===== config.mk =====
export PLATFORM = asap7
export DESIGN_NAME = muldiv_unit
export DESIGN_NICKNAME = d
export VERILOG_FILES = /design/src/rtl/muldiv_unit.sv
export SDC_FILE = /design/constraint.sdc
export NUM_CORES = 1
export LEC_CHECK = 0
export BUFFER_PORTS_ARGS = -buffer_cell BUFx2_ASAP7_75t_R
export CORE_ASPECT_RATIO = 1.1
export CORE_MARGIN = 2.5
export CORE_UTILIZATION = 40
export CORNER = TC
export DETAILED_ROUTE_END_ITERATION = 10
export MAX_ROUTING_LAYER = M5
export PLACE_DENSITY = 0.57
export SYNTH_ARGS = -nofsm -noshare
export SYNTH_HDL_FRONTEND = slang
export SYNTH_SLANG_ARGS = --single-unit

===== constraint.sdc =====
# times in ps, capacitances in fF
create_clock -name clk -period 770 [get_ports clk]
set_clock_uncertainty 20 [all_clocks]
set_input_delay 77 -clock clk [delete_from_list [all_inputs] [get_ports clk]]
set_output_delay 77 -clock clk [all_outputs]
set_load 5 [all_outputs]

===== src/rtl/muldiv_unit.sv =====
// muldiv_unit
//   Iterative 32x32 multiply / divide unit with HI:LO result registers.
//   Each operation runs through IDLE -> RUN -> FINISH. RUN covers 32
//   iteration cycles plus one commit cycle. hi/lo are written at the edge
//   that enters FINISH, so done is high during FINISH.
//
// Ports
//   clk          : single clock, rising edge
//   rst          : asynchronous reset, active low
//   start        : operation request, accepted only in IDLE
//   op[1:0]      : 00 MULT, 01 MULTU, 10 DIV, 11 DIVU
//   src_a        : multiplicand / dividend
//   src_b        : multiplier / divisor
//   hilo_we[1:0] : bit1 MTHI, bit0 MTLO (IDLE only, dropped if start is accepted)
//   hilo_wdata   : data for MTHI / MTLO
//   busy         : high in RUN and FINISH
//   done         : one-cycle pulse while the committed result is visible
//   div_by_zero  : qualified by done, division with src_b == 0
//   hi, lo       : HI / LO registers
//
// Configuration
//   MULDIV_DIV_EN : when defined, the divider datapath is built. When it is
//                   undefined, division requests are ignored and
//                   div_by_zero is tied low.
module muldiv_unit (
  input  logic        clk,
  input  logic        rst,
  input  logic        start,
  input  logic [1:0]  op,
  input  logic [31:0] src_a,
  input  logic [31:0] src_b,
  input  logic [1:0]  hilo_we,
  input  logic [31:0] hilo_wdata,
  output logic        busy,
  output logic        done,
  output logic        div_by_zero,
  output logic [31:0] hi,
  output logic [31:0] lo
);

  typedef enum logic [1:0] {IDLE, RUN, FINISH} state_t;

  state_t      state_q, state_d;
  logic [5:0]  cnt_q, cnt_d;
  logic [31:0] opa_q, opa_d;
  logic [63:0] acc_q, acc_d;
  logic        neg_q, neg_d;
  logic [31:0] hi_q, hi_d, lo_q, lo_d;

  logic        accept;
  logic        signed_op;
  logic [31:0] mag_a, mag_b;
  logic [32:0] mul_sum;
  logic [63:0] mul_next;
  logic [63:0] prod;

`ifdef MULDIV_DIV_EN
  logic        is_div_q, is_div_d;
  logic        neg_rem_q, neg_rem_d;
  logic        dbz_q, dbz_d;
  logic [32:0] div_shift;
  logic [33:0] div_trial;
  logic        div_ok;
  logic [63:0] div_next;
  logic [31:0] quo_fix, rem_fix;
`endif

  // Shared datapath. acc_q holds {partial product, multiplier} for a
  // multiply and {remainder, dividend/quotient} for a divide. opa_q holds
  // the magnitude of the multiplicand or divisor.
  always_comb begin
    signed_op = ~op[0];
    mag_a     = (signed_op && src_a[31]) ? (~src_a + 32'd1) : src_a;
    mag_b     = (signed_op && src_b[31]) ? (~src_b + 32'd1) : src_b;
    mul_sum   = {1'b0, acc_q[63:32]} + (acc_q[0] ? {1'b0, opa_q} : 33'd0);
    mul_next  = {mul_sum, acc_q[31:1]};
    prod      = neg_q ? (~acc_q + 64'd1) : acc_q;
`ifdef MULDIV_DIV_EN
    // Restoring step: shift the next dividend bit into the remainder and
    // keep the subtraction only if it did not go negative.
    div_shift = {acc_q[63:32], acc_q[31]};
    div_trial = {1'b0, div_shift} - {2'b00, opa_q};
    div_ok    = ~div_trial[33];
    div_next  = {(div_ok ? div_trial[31:0] : div_shift[31:0]), acc_q[30:0], div_ok};
    quo_fix   = neg_q ? (~acc_q[31:0] + 32'd1) : acc_q[31:0];
    rem_fix   = neg_rem_q ? (~acc_q[63:32] + 32'd1) : acc_q[63:32];
`endif
  end

`ifdef MULDIV_DIV_EN
  assign accept = start && (state_q == IDLE);
`else
  assign accept = start && (state_q == IDLE) && !op[1];
`endif

  // Next-state and register update logic.
  always_comb begin
    state_d = state_q;
    cnt_d   = cnt_q;
    opa_d   = opa_q;
    acc_d   = acc_q;
    neg_d   = neg_q;
    hi_d    = hi_q;
    lo_d    = lo_q;
`ifdef MULDIV_DIV_EN
    is_div_d  = is_div_q;
    neg_rem_d = neg_rem_q;
    dbz_d     = dbz_q;
`endif
    case (state_q)
      IDLE: begin
        if (accept) begin
          state_d = RUN;
          cnt_d   = 6'd0;
          neg_d   = signed_op && (src_a[31] ^ src_b[31]);
          opa_d   = mag_a;
          acc_d   = {32'd0, mag_b};
`ifdef MULDIV_DIV_EN
          is_div_d  = op[1];
          neg_rem_d = signed_op && src_a[31];
          dbz_d     = op[1] && (src_b == 32'd0);
          if (op[1]) begin
            opa_d = mag_b;
            acc_d = {32'd0, mag_a};
          end
`endif
        end else begin
          if (hilo_we[1]) hi_d = hilo_wdata;
          if (hilo_we[0]) lo_d = hilo_wdata;
        end
      end
      RUN: begin
        // After 32 iterations the extra RUN cycle commits the result.
        if (cnt_q == 6'd32) begin
          state_d = FINISH;
          hi_d    = prod[63:32];
          lo_d    = prod[31:0];
`ifdef MULDIV_DIV_EN
          if (is_div_q) begin
            hi_d = dbz_q ? hi_q : rem_fix;
            lo_d = dbz_q ? lo_q : quo_fix;
          end
`endif
        end else begin
          cnt_d = cnt_q + 6'd1;
          acc_d = mul_next;
`ifdef MULDIV_DIV_EN
          if (is_div_q) acc_d = div_next;
`endif
        end
      end
      FINISH:  state_d = IDLE;
      default: state_d = IDLE;
    endcase
  end

  // State and datapath registers.
  always_ff @(posedge clk or negedge rst) begin
    if (!rst) begin
      state_q <= IDLE;
      cnt_q   <= 6'd0;
      opa_q   <= 32'd0;
      acc_q   <= 64'd0;
      neg_q   <= 1'b0;
      hi_q    <= 32'd0;
      lo_q    <= 32'd0;
`ifdef MULDIV_DIV_EN
      is_div_q  <= 1'b0;
      neg_rem_q <= 1'b0;
      dbz_q     <= 1'b0;
`endif
    end else begin
      state_q <= state_d;
      cnt_q   <= cnt_d;
      opa_q   <= opa_d;
      acc_q   <= acc_d;
      neg_q   <= neg_d;
      hi_q    <= hi_d;
      lo_q    <= lo_d;
`ifdef MULDIV_DIV_EN
      is_div_q  <= is_div_d;
      neg_rem_q <= neg_rem_d;
      dbz_q     <= dbz_d;
`endif
    end
  end

  assign busy = (state_q != IDLE);
  assign done = (state_q == FINISH);
  assign hi   = hi_q;
  assign lo   = lo_q;
`ifdef MULDIV_DIV_EN
  assign div_by_zero = done && dbz_q;
`else
  assign div_by_zero = 1'b0;
`endif

endmodule


### Yosys cells after proc, flatten, opt, wreduce, memory -nomap -nowiden

Cells that the tools add are included.

* register bits: 169
* input bits: 103
* output and inout bits: 67
* word-level logic and storage cells: 61

* add/subtract/negate cells: 5
* equal/unequal tests: 9
* multiplexer cells: 21
* bitwise logic cells: 5
* reduce and logical (&&, ||, !) cells: 14

Operators by type and width (number)
* $mux 32: 9
* $mux 64: 3
* $pmux 32 s2: 2
* $pmux 64 s2: 1
* $add 32x1->32 const B: 2
* $add 64x1->64 const B: 1
* $not 32->32: 2
* $not 64->64: 1
* $add 32x32->33: 1
* $mux 6: 2
* $ne 2x2->1 const B: 6
* $pmux 6 s2: 1
* $reduce_and 4->1: 2
* $add 6x1->6 const B: 1
* $eq 6x6->1 const B: 1
* $logic_and 1x1->1: 5
* $mux 2: 2
* $pmux 2 s2: 1
* $reduce_and 2->1: 2
* $reduce_bool 2->1: 2
* $reduce_and 3->1: 1
* $eq 2x1->1 const B: 1
* $eq 2x2->1 const B: 1
* $logic_not 2->1: 1
* 3 further kinds: 3

### Depth between registers and ports, before layout

Gate-level depths: netlist (run 1).

* depth after elaboration: 5
* depth in mapped cells: 17
* mapped depth without buffers: 11

### Worst setup path after synthesis (run 1)

No wires, ideal clock.

* path kind: flip-flop to flip-flop
* start: reg acc_q[0]
* end: reg acc_q[51]
* library setup time: 27.5 ps
* arrival time: 543.0 ps
* required time: 722.5 ps
* setup slack: 179.6 ps
* stages on the path, launching flop included: 18
* path buffers: 6
* period minus slack after synthesis: 590.4 ps
* cell sequence: DFFASRHQNx1 > BUFx3 > BUFx3 > BUFx2 > BUFx2 > BUFx2 > BUFx2 > OR3x1 > INVx1 > FAx1 > AND2x2 > OR3x1 > AO21x1 > AO21x1 > OAI21x1 > AO21x1 > XNOR2x2 > OAI22x1

* cells in the longest elaborated chain, start to end: 4

Ends and longest elaborated chain
* start, declared: RTL line 46 `logic [63:0] acc_q, acc_d;`
* start signal, assigned: RTL line 163 `acc_q <= 64'd0;`
* start signal, assigned: RTL line 176 `acc_q <= acc_d;`
* $mux 32: RTL line 75 `mul_sum = {1'b0, acc_q[63:32]} + (acc_q[0] ? {1'b0, opa_q} : 33'd0);`
* $add 32x32->33: RTL line 75
* $mux 64: RTL line 134 `if (cnt_q == 6'd32) begin`
* $pmux 64 s2: RTL line 110 `case (state_q)`

No other way between the ends. The select of a mux whose other input is x is not followed.
A chain may end at the register's enable or synchronous reset.

### Final worst setup path (run 1)

* start: reg state_q[0]
* end: reg lo_q[23], in the netlist lo[23]

* cells in the longest elaborated chain, start to end: 5
* elaborated cells between the ends (all ways): 10
* those cells by class: eq/ne (4); mux (1); reduce/logical (5)

Ends and longest elaborated chain
* start, declared: RTL line 43 `state_t state_q, state_d;`
* start signal, assigned: RTL line 173 `state_q <= state_d;`
* $logic_not 2->1: RTL line 93, 110
* $logic_and 1x1->1 (2 in a row): RTL line 93 `assign accept = start && (state_q == IDLE) && !op[1];`
* $ne 2x2->1 (no source line)
* $reduce_and 4->1 (no source line)
* end signal, assigned: RTL line 179 `lo_q <= lo_d;`
* end, declared: RTL line 48 `logic [31:0] hi_q, hi_d, lo_q, lo_d;`

Parallel ways exist; a longest one is shown, timed or not.

==> impl_metrics.yaml, run 1 <==
drt:
  routedWlPerCell_um: 2.82
  antenna_left: 0
  drt_iter0_drc: 482
  drt-vias-per-instance: 8.03
  drc: 0
  m3_length_um: 2830
  wl_m2_um: 2410
  dr_wl_m4_um: 511
  drtPass1Iterations: 4
  num_vias: 16989
  wirelength_um: 5960
hold_path:
  hp-class: "input port to register"
cts:
  cts_hold_buf: 3
  cts_buffer_depth: 2
  cts_buffers: 17
  h-tree-depth: 4
  clk_latency_ps: 84
  cts.clk_slew.worst_paths_ps: 16
  cts_tree: "done"
  clock-root-buffer: "BUFx8"
  clkSinkCount: 169
  post-cts-setup-buffers: 0
  cts_resized: 0
flow_run:
  maxCapViolations: 0
placed_design:
  finalWeightedCongestion: 0.661
  port-buffer-count: 168
  dp_hpwl_um: 4640
  placed_cell_area_um2: 233
sta:
  rsz0062_at_grt: "false"
  worstMarginPinSlew_ps: 376
  clock.fmax_ghz: 1.64
  hold_viol: 0
  final_max_slew_viol_count: 44
  period_minus_slack_ps: 610
  max_slew_margin: -0.175
  tns_ps: 0
  setup-violations-final: 0
  fin_crit_sh: 0.792
final_layout:
  utilization: 0.452
  drive_gt1_frac: 0.376
  regArea_um2: 64.1
  multi_input_area_um2: 137
  post-route-cell-area_um2: 241
  fin_nets: 2029
  diodes: 0
  syn2layout_area_growth_pct: 10.6
  fill_cells: 2799
critical_path:
  worstSetupPathType: "register to register"
  endpoint_kind: "register"
  cpMostUsedCell: "BUFx3"
  cp_slowest_stage_delay_ps: 95
  cp_slowest_cell: "AO21x1"
  critPathRequiredTime_ps: 809
  critPathMaxFanout: 94
  cp_cell_sequence: "BUFx3 > INVx1 > NAND2x1 > BUFx6f > NOR2x1 > OR3x1 > AO21x1 > BUFx3 > AOI21x1"
  crit_arrival_ps: 649
  startpoint_type: "register"
yosys:
  yosysWarnings: 1
  syn_inst: 1700
  async_flop_share: 1.00
  synth_seq_cells: 169
  netlist_area_um2: 218
  ys.flop_type: "DFFASRHQNx1"
  ys_seq_area_frac: 0.294
  yosysUniqueCellTypes: 45
  avgSynthCellArea_um2: 0.128
power_and_ir_drop:
  p_leak_nw: 167
  powerDensity_nw_per_um2: 12200
  power_mw: 2.93
  irDropWorstVdd_v: 0.00324
global_routing:
  grt_usage: 0.114
  grt_pass1_vias: 14727
  grt-ovfl-total: 0
  grt_pass1_wl_um: 8820
  grt_max_degree: 114
die:
  coreArea_um2: 533
  initial_core_util: 0.408
  die_x_um: 27.2
  die_height_um: 29.5
  row_count: 89
  ios: 170
  die-area_um2: 803
outcome:
  violations: "slew limit"
  status: "complete, but fails checks"
[worst paths after layout]
kind | from | end | cells after the start | slack (ps)
worst max-delay path | state_q[0] | lo[23] | 9 | 160
worst min-delay path | src_a[23] | opa_q[23] | 3 | 3
worst max register to register | state_q[0] | lo[23] | 9 | 160
worst min register to register | hi[15] | hi[15] | 1 | 37
max in group asynchronous | rst | acc_q[53] | 3 | 536
min in group asynchronous | rst | lo[2] | 2 | 13
[placed cells by master (no fill, tap or decap), types with 4 or more instances in the layout]
| master | count |
|---|---|
| AOI21x1 | 57 |
| INVx1 | 145 |
| AO211x2 | 5 |
| NAND2x1 | 87 |
| OR2x2 | 48 |
| BUFx16f | 16 |
| OA22x2 | 8 |
| AND4x1 | 58 |
| AND2x2 | 51 |
| AOI211x1 | 7 |
| AO32x1 | 6 |
| AO31x2 | 5 |
| OR3x1 | 92 |
| BUFx6f | 4 |
| AO21x1 | 178 |
| OR5x1 | 16 |
| BUFx2 | 170 |
| NOR2x1 | 30 |
| XNOR2x2 | 119 |
| TIEHIx1 | 169 |
| OR4x1 | 26 |
| AO22x1 | 7 |
| AND3x1 | 67 |
| OAI21x1 | 40 |
| AND5x1 | 17 |
| DFFASRHQNx1 | 169 |
| OA211x2 | 91 |
| BUFx3 | 8 |
| NOR3x1 | 12 |
| OA21x2 | 120 |
| OAI22x1 | 13 |
| MAJx2 | 12 |
| XOR2x2 | 45 |
[kinds of logic after synthesis]
logic type	share of synthesized area
AO/OA/AOI/OAI	0.278
XOR/XNOR	0.122
adder cells (fa/ha/maj)	0.00817
buffers and inverters	0.0779
flip-flops	0.294
other	0.000402
AND/OR/NAND/NOR	0.220
[synth_stat cells, types with 2 or more instances]
cell type | number | area, um2
AND5x1 | 17 | 1.98
INVx1 | 145 | 6.34
AO21x1 | 178 | 15.6
XOR2x2 | 45 | 7.22
OR5x1 | 16 | 1.87
AO22x1 | 7 | 0.919
NAND2x1 | 87 | 7.61
OA222x2 | 2 | 0.350
AOI211x1 | 7 | 1.22
BUFx3 | 4 | 0.350
OR4x1 | 26 | 2.65
MAJx2 | 12 | 1.57
AND4x1 | 58 | 5.92
NAND3x1 | 3 | 0.481
AO31x2 | 5 | 1.17
OR2x2 | 48 | 4.20
OA211x2 | 91 | 10.6
XNOR2x2 | 119 | 19.1
DFFASRHQNx1 | 169 | 64.1
AO32x1 | 6 | 0.700
OA31x2 | 2 | 0.437
NOR3x1 | 12 | 1.92
NOR2x1 | 30 | 2.62
OAI21x1 | 40 | 4.67
AND2x2 | 51 | 4.46
AO221x1 | 3 | 0.437
OA22x2 | 8 | 1.17
AOI221x1 | 2 | 0.408
AO33x2 | 3 | 0.437
BUFx2 | 141 | 10.3
OA21x2 | 120 | 12.2
AO211x2 | 5 | 1.17
OR3x1 | 92 | 8.05
AND3x1 | 67 | 5.86
OAI22x1 | 13 | 1.90
AOI21x1 | 57 | 6.65
[critical path: cells and delay by family, from the launching register on]
family	cells	cell delay [ps]
AOI/OAI and AO/OA	2	114
buffers and inverters	4	236
DFF	1	54
and+or+nand+nor	3	128
[report_power, final]
| group | total, mW | leakage [nW] | internal [mW] | switching [mW] |
|---|---|---|---|---|
| logic | 1.90 | 127 | 0.994 | 0.911 |
| clock network | 0.288 | 10.4 | 0.163 | 0.126 |
| registers | 0.738 | 30.2 | 0.475 | 0.263 |
| total | 2.93 | 167 | 1.63 | 1.30 |
[final cells by class]
type / instances / area share
timing repair buffer: 183 / 0.0572
multi-input combinational: 1239 / 0.567
inverter: 145 / 0.0263
tie: 170 / 0.0309
sequential: 169 / 0.266
clock inverter: 13 / 0.00823
clock buffer: 18 / 0.0229
tap: 178 / 0.0215
[state kept, by name (all words and copies together), names as in the netlist]
name / count
acc_q: 64
cnt_q: 6
hi: 32
lo: 32
neg_q: 1
opa_q: 32
state_q: 2
[routing by layer]
metal | up-vias | global-route usage | share of wire
M6 | 0 | - | 0
M4 | 107 | 0.0192 | 0.086
M2 | 9622 | 0.209 | 0.40
M7 | - | - | 0
M5 | 0 | 0.0240 | 0.035
M3 | 977 | 0.173 | 0.48
M1 | 6283 | - | -
[stage by stage]
| stage | setup WS [ps] | std cells | hold WS, ps |
|---|---|---|---|
| final | 160 | 2115 | 2.86 |
| after global routing | 156 | 2115 | 1.40 |
| after CTS | 182 | 2115 | 0.0467 |
| after detailed placement | 178 | 2081 | 38.7 |
| after global placement | 187 | 2081 | 38.1 |
| after floorplan | 180 | 1868 | 35.8 |
Power figures use the tool's default switching activity.
==> run 2, diff against run 1 <==
==> constraint.sdc (replaced) <==
# times in ps, capacitances in fF
create_clock -name clk -period 570 [get_ports clk]
set_clock_uncertainty 20 [all_clocks]
set_input_delay 57 -clock clk [delete_from_list [all_inputs] [get_ports clk]]
set_output_delay 57 -clock clk [all_outputs]
set_load 5 [all_outputs]
==> impl_metrics.yaml, run 2 (synthesis gave the netlist of run 1 again) <==
outcome:
  status: "finished clean"
drt:
  wl_m2_um: 2440
  m3_length_um: 2870
  antenna_left: 0
  num_vias: 17232
  drt-vias-per-instance: 7.94
  highest_layer: "M5"
  wirelength_um: 6030
  drtPass1Iterations: 4
  drt_iter0_drc: 435
  drc: 0
  routedWlPerCell_um: 2.78
  dr_wl_m4_um: 519
power_and_ir_drop:
  irDropWorstVdd_v: 0.00429
  clockPowerShare: 0.100
  power_mw: 3.99
  p_leak_nw: 173
  seqPwrFrac: 0.247
  powerDensity_nw_per_um2: 16300
  switchingPower_mw: 1.76
  intPower_mw: 2.23
  swShare: 0.441
  combPwrFrac: 0.653
final_layout:
  largest_reg_flops: 64
  syn2layout_area_growth_pct: 12.5
  post-route-cell-area_um2: 245
  utilization: 0.459
  fill_cells: 2786
  final_common_cell: "BUFx2"
  drive_gt1_frac: 0.394
  diodes: 0
  top_register: "acc_q"
  final_cell_mix: "BUFx2, AO21x1, DFFASRHQNx1, TIEHIx1, INVx1"
  fin_nets: 2084
critical_path:
  endpoint_kind: "register"
  cp_cell_sequence: "BUFx10 > NOR3x1 > OR4x1 > OR3x1 > OA211x2 > OA21x2 > OA21x2 > OA211x2 > OR4x1"
  crit_family: "simple AND/OR/NAND/NOR gates"
  regToRegStartpoint: "acc_q[0]"
  critPathRequiredTime_ps: 624
  critPathMaxFanout: 113
  critPathCapture: "acc_q[58]"
  worstSetupPathType: "register to register"
  worstReg2RegEnd: "acc_q[58]"
  crit_start: "acc_q[0]"
  r2r_slack_ps: 89
  r2r_cells: 9
  worstSetupPathDepth: 9
  startpoint_type: "register"
  cp_slowest_stage_delay_ps: 75
  crit_arrival_ps: 535
  critical_path_buf_inv_count: 1
  cp_slowest_cell: "DFFASRHQNx1"
sta:
  period_minus_slack_ps: 481
  clock.fmax_ghz: 2.08
  fin_crit_sh: 0.844
  setup-violations-final: 0
  worstMarginPinSlew_ps: 249
  hold_viol: 0
  final_max_slew_viol_count: 0
  rsz0062_at_grt: "false"
  max_slew_margin: 0.221
  setup_ws_ps: 88.7
  tns_ps: 0
die:
  row_count: 89
  die_height_um: 29.5
  coreArea_um2: 533
  initial_core_util: 0.408
  die_x_um: 27.2
  die-area_um2: 803
  ios: 170
global_routing:
  grt_max_degree: 114
  grt_pass1_wl_um: 8850
  grt_pass1_vias: 15154
  grt_usage: 0.115
  grt-ovfl-total: 0
placed_design:
  placed_cell_area_um2: 235
  pre_cts_slack_ps: 97.4
  port-buffer-count: 168
  dp_hpwl_um: 4680
  finalWeightedCongestion: 0.664
cts:
  clkSinkCount: 169
  cts_tree: "done"
  post-cts-setup-buffers: 0
  cts_buffer_depth: 2
  cts.clk_slew.worst_paths_ps: 14
  clk_latency_ps: 84
  h-tree-depth: 4
  cts_hold_buf: 43
  cts_buffers: 17
  clock-root-buffer: "BUFx8"
  cts_resized: 0
hold_path:
  hp-class: "input port to register"
flow_run:
  maxCapViolations: 0
==> run 2: power by group through the flow <==
stage	clock network, mW	logic [mW]	registers, mW
finish	0.399	2.60	0.984
CTS	0.403	2.60	0.979
detailed placement	0	2.59	0.987
global route	0.415	2.71	1.00
global placement	0	2.57	0.985
floorplan	0	2.45	0.765
==> run 2: how the worst min path moves through the flow <==
stage	to	startpoint	cells past startpoint	slack [ps]
3_3_place_gp	hi[2]	hi[2]	1	38
2_1_floorplan	acc_q[0]	rst	0	16
4_1_cts	lo[3]	hilo_wdata[3]	4	0.1
6_report	acc_q[27]	src_b[27]	4	5
3_5_place_dp	hi[2]	hi[2]	1	38
5_1_grt	lo[10]	hilo_wdata[10]	4	0.8
==> run 2: worst register-to-register path, stage delays in order, from the launching register on <==
cell and delay, ps:
DFFASRHQNx1 75, BUFx10 54, NOR3x1 68, OR4x1 47
OR3x1 32, OA211x2 46, OA21x2 37, OA21x2 28
OA211x2 30, OR4x1 35
==> run 2: stage by stage <==
step,hold WS (ps),cells
detailed placement,38.4,2096
global route,0.832,2171
CTS,0.120,2171
finish,4.86,2171
global placement,37.8,2096
floorplan,15.8,1868
==> run 2: cell type report <==
class | instances | area [um2] | share of cell area
Clock buffer | 21 | 6.04 | 0.0246
Timing Repair Buffer | 238 | 18.2 | 0.0744
Inverter | 145 | 6.34 | 0.0259
Tie cell | 170 | 7.44 | 0.0303
Multi-Input combinational cell | 1239 | 137 | 0.558
Sequential cell | 169 | 64.1 | 0.261
Clock inverter | 11 | 1.06 | 0.00434
Tap cell | 178 | 5.19 | 0.0212
==> run 2: routing by layer <==
metal | vias to the layer above | GRT usage
M4 | 112 | 0.0234
M6 | 0 | -
M2 | 9742 | 0.211
M1 | 6394 | -
M7 | - | -
M3 | 984 | 0.173
M5 | 0 | 0.0245
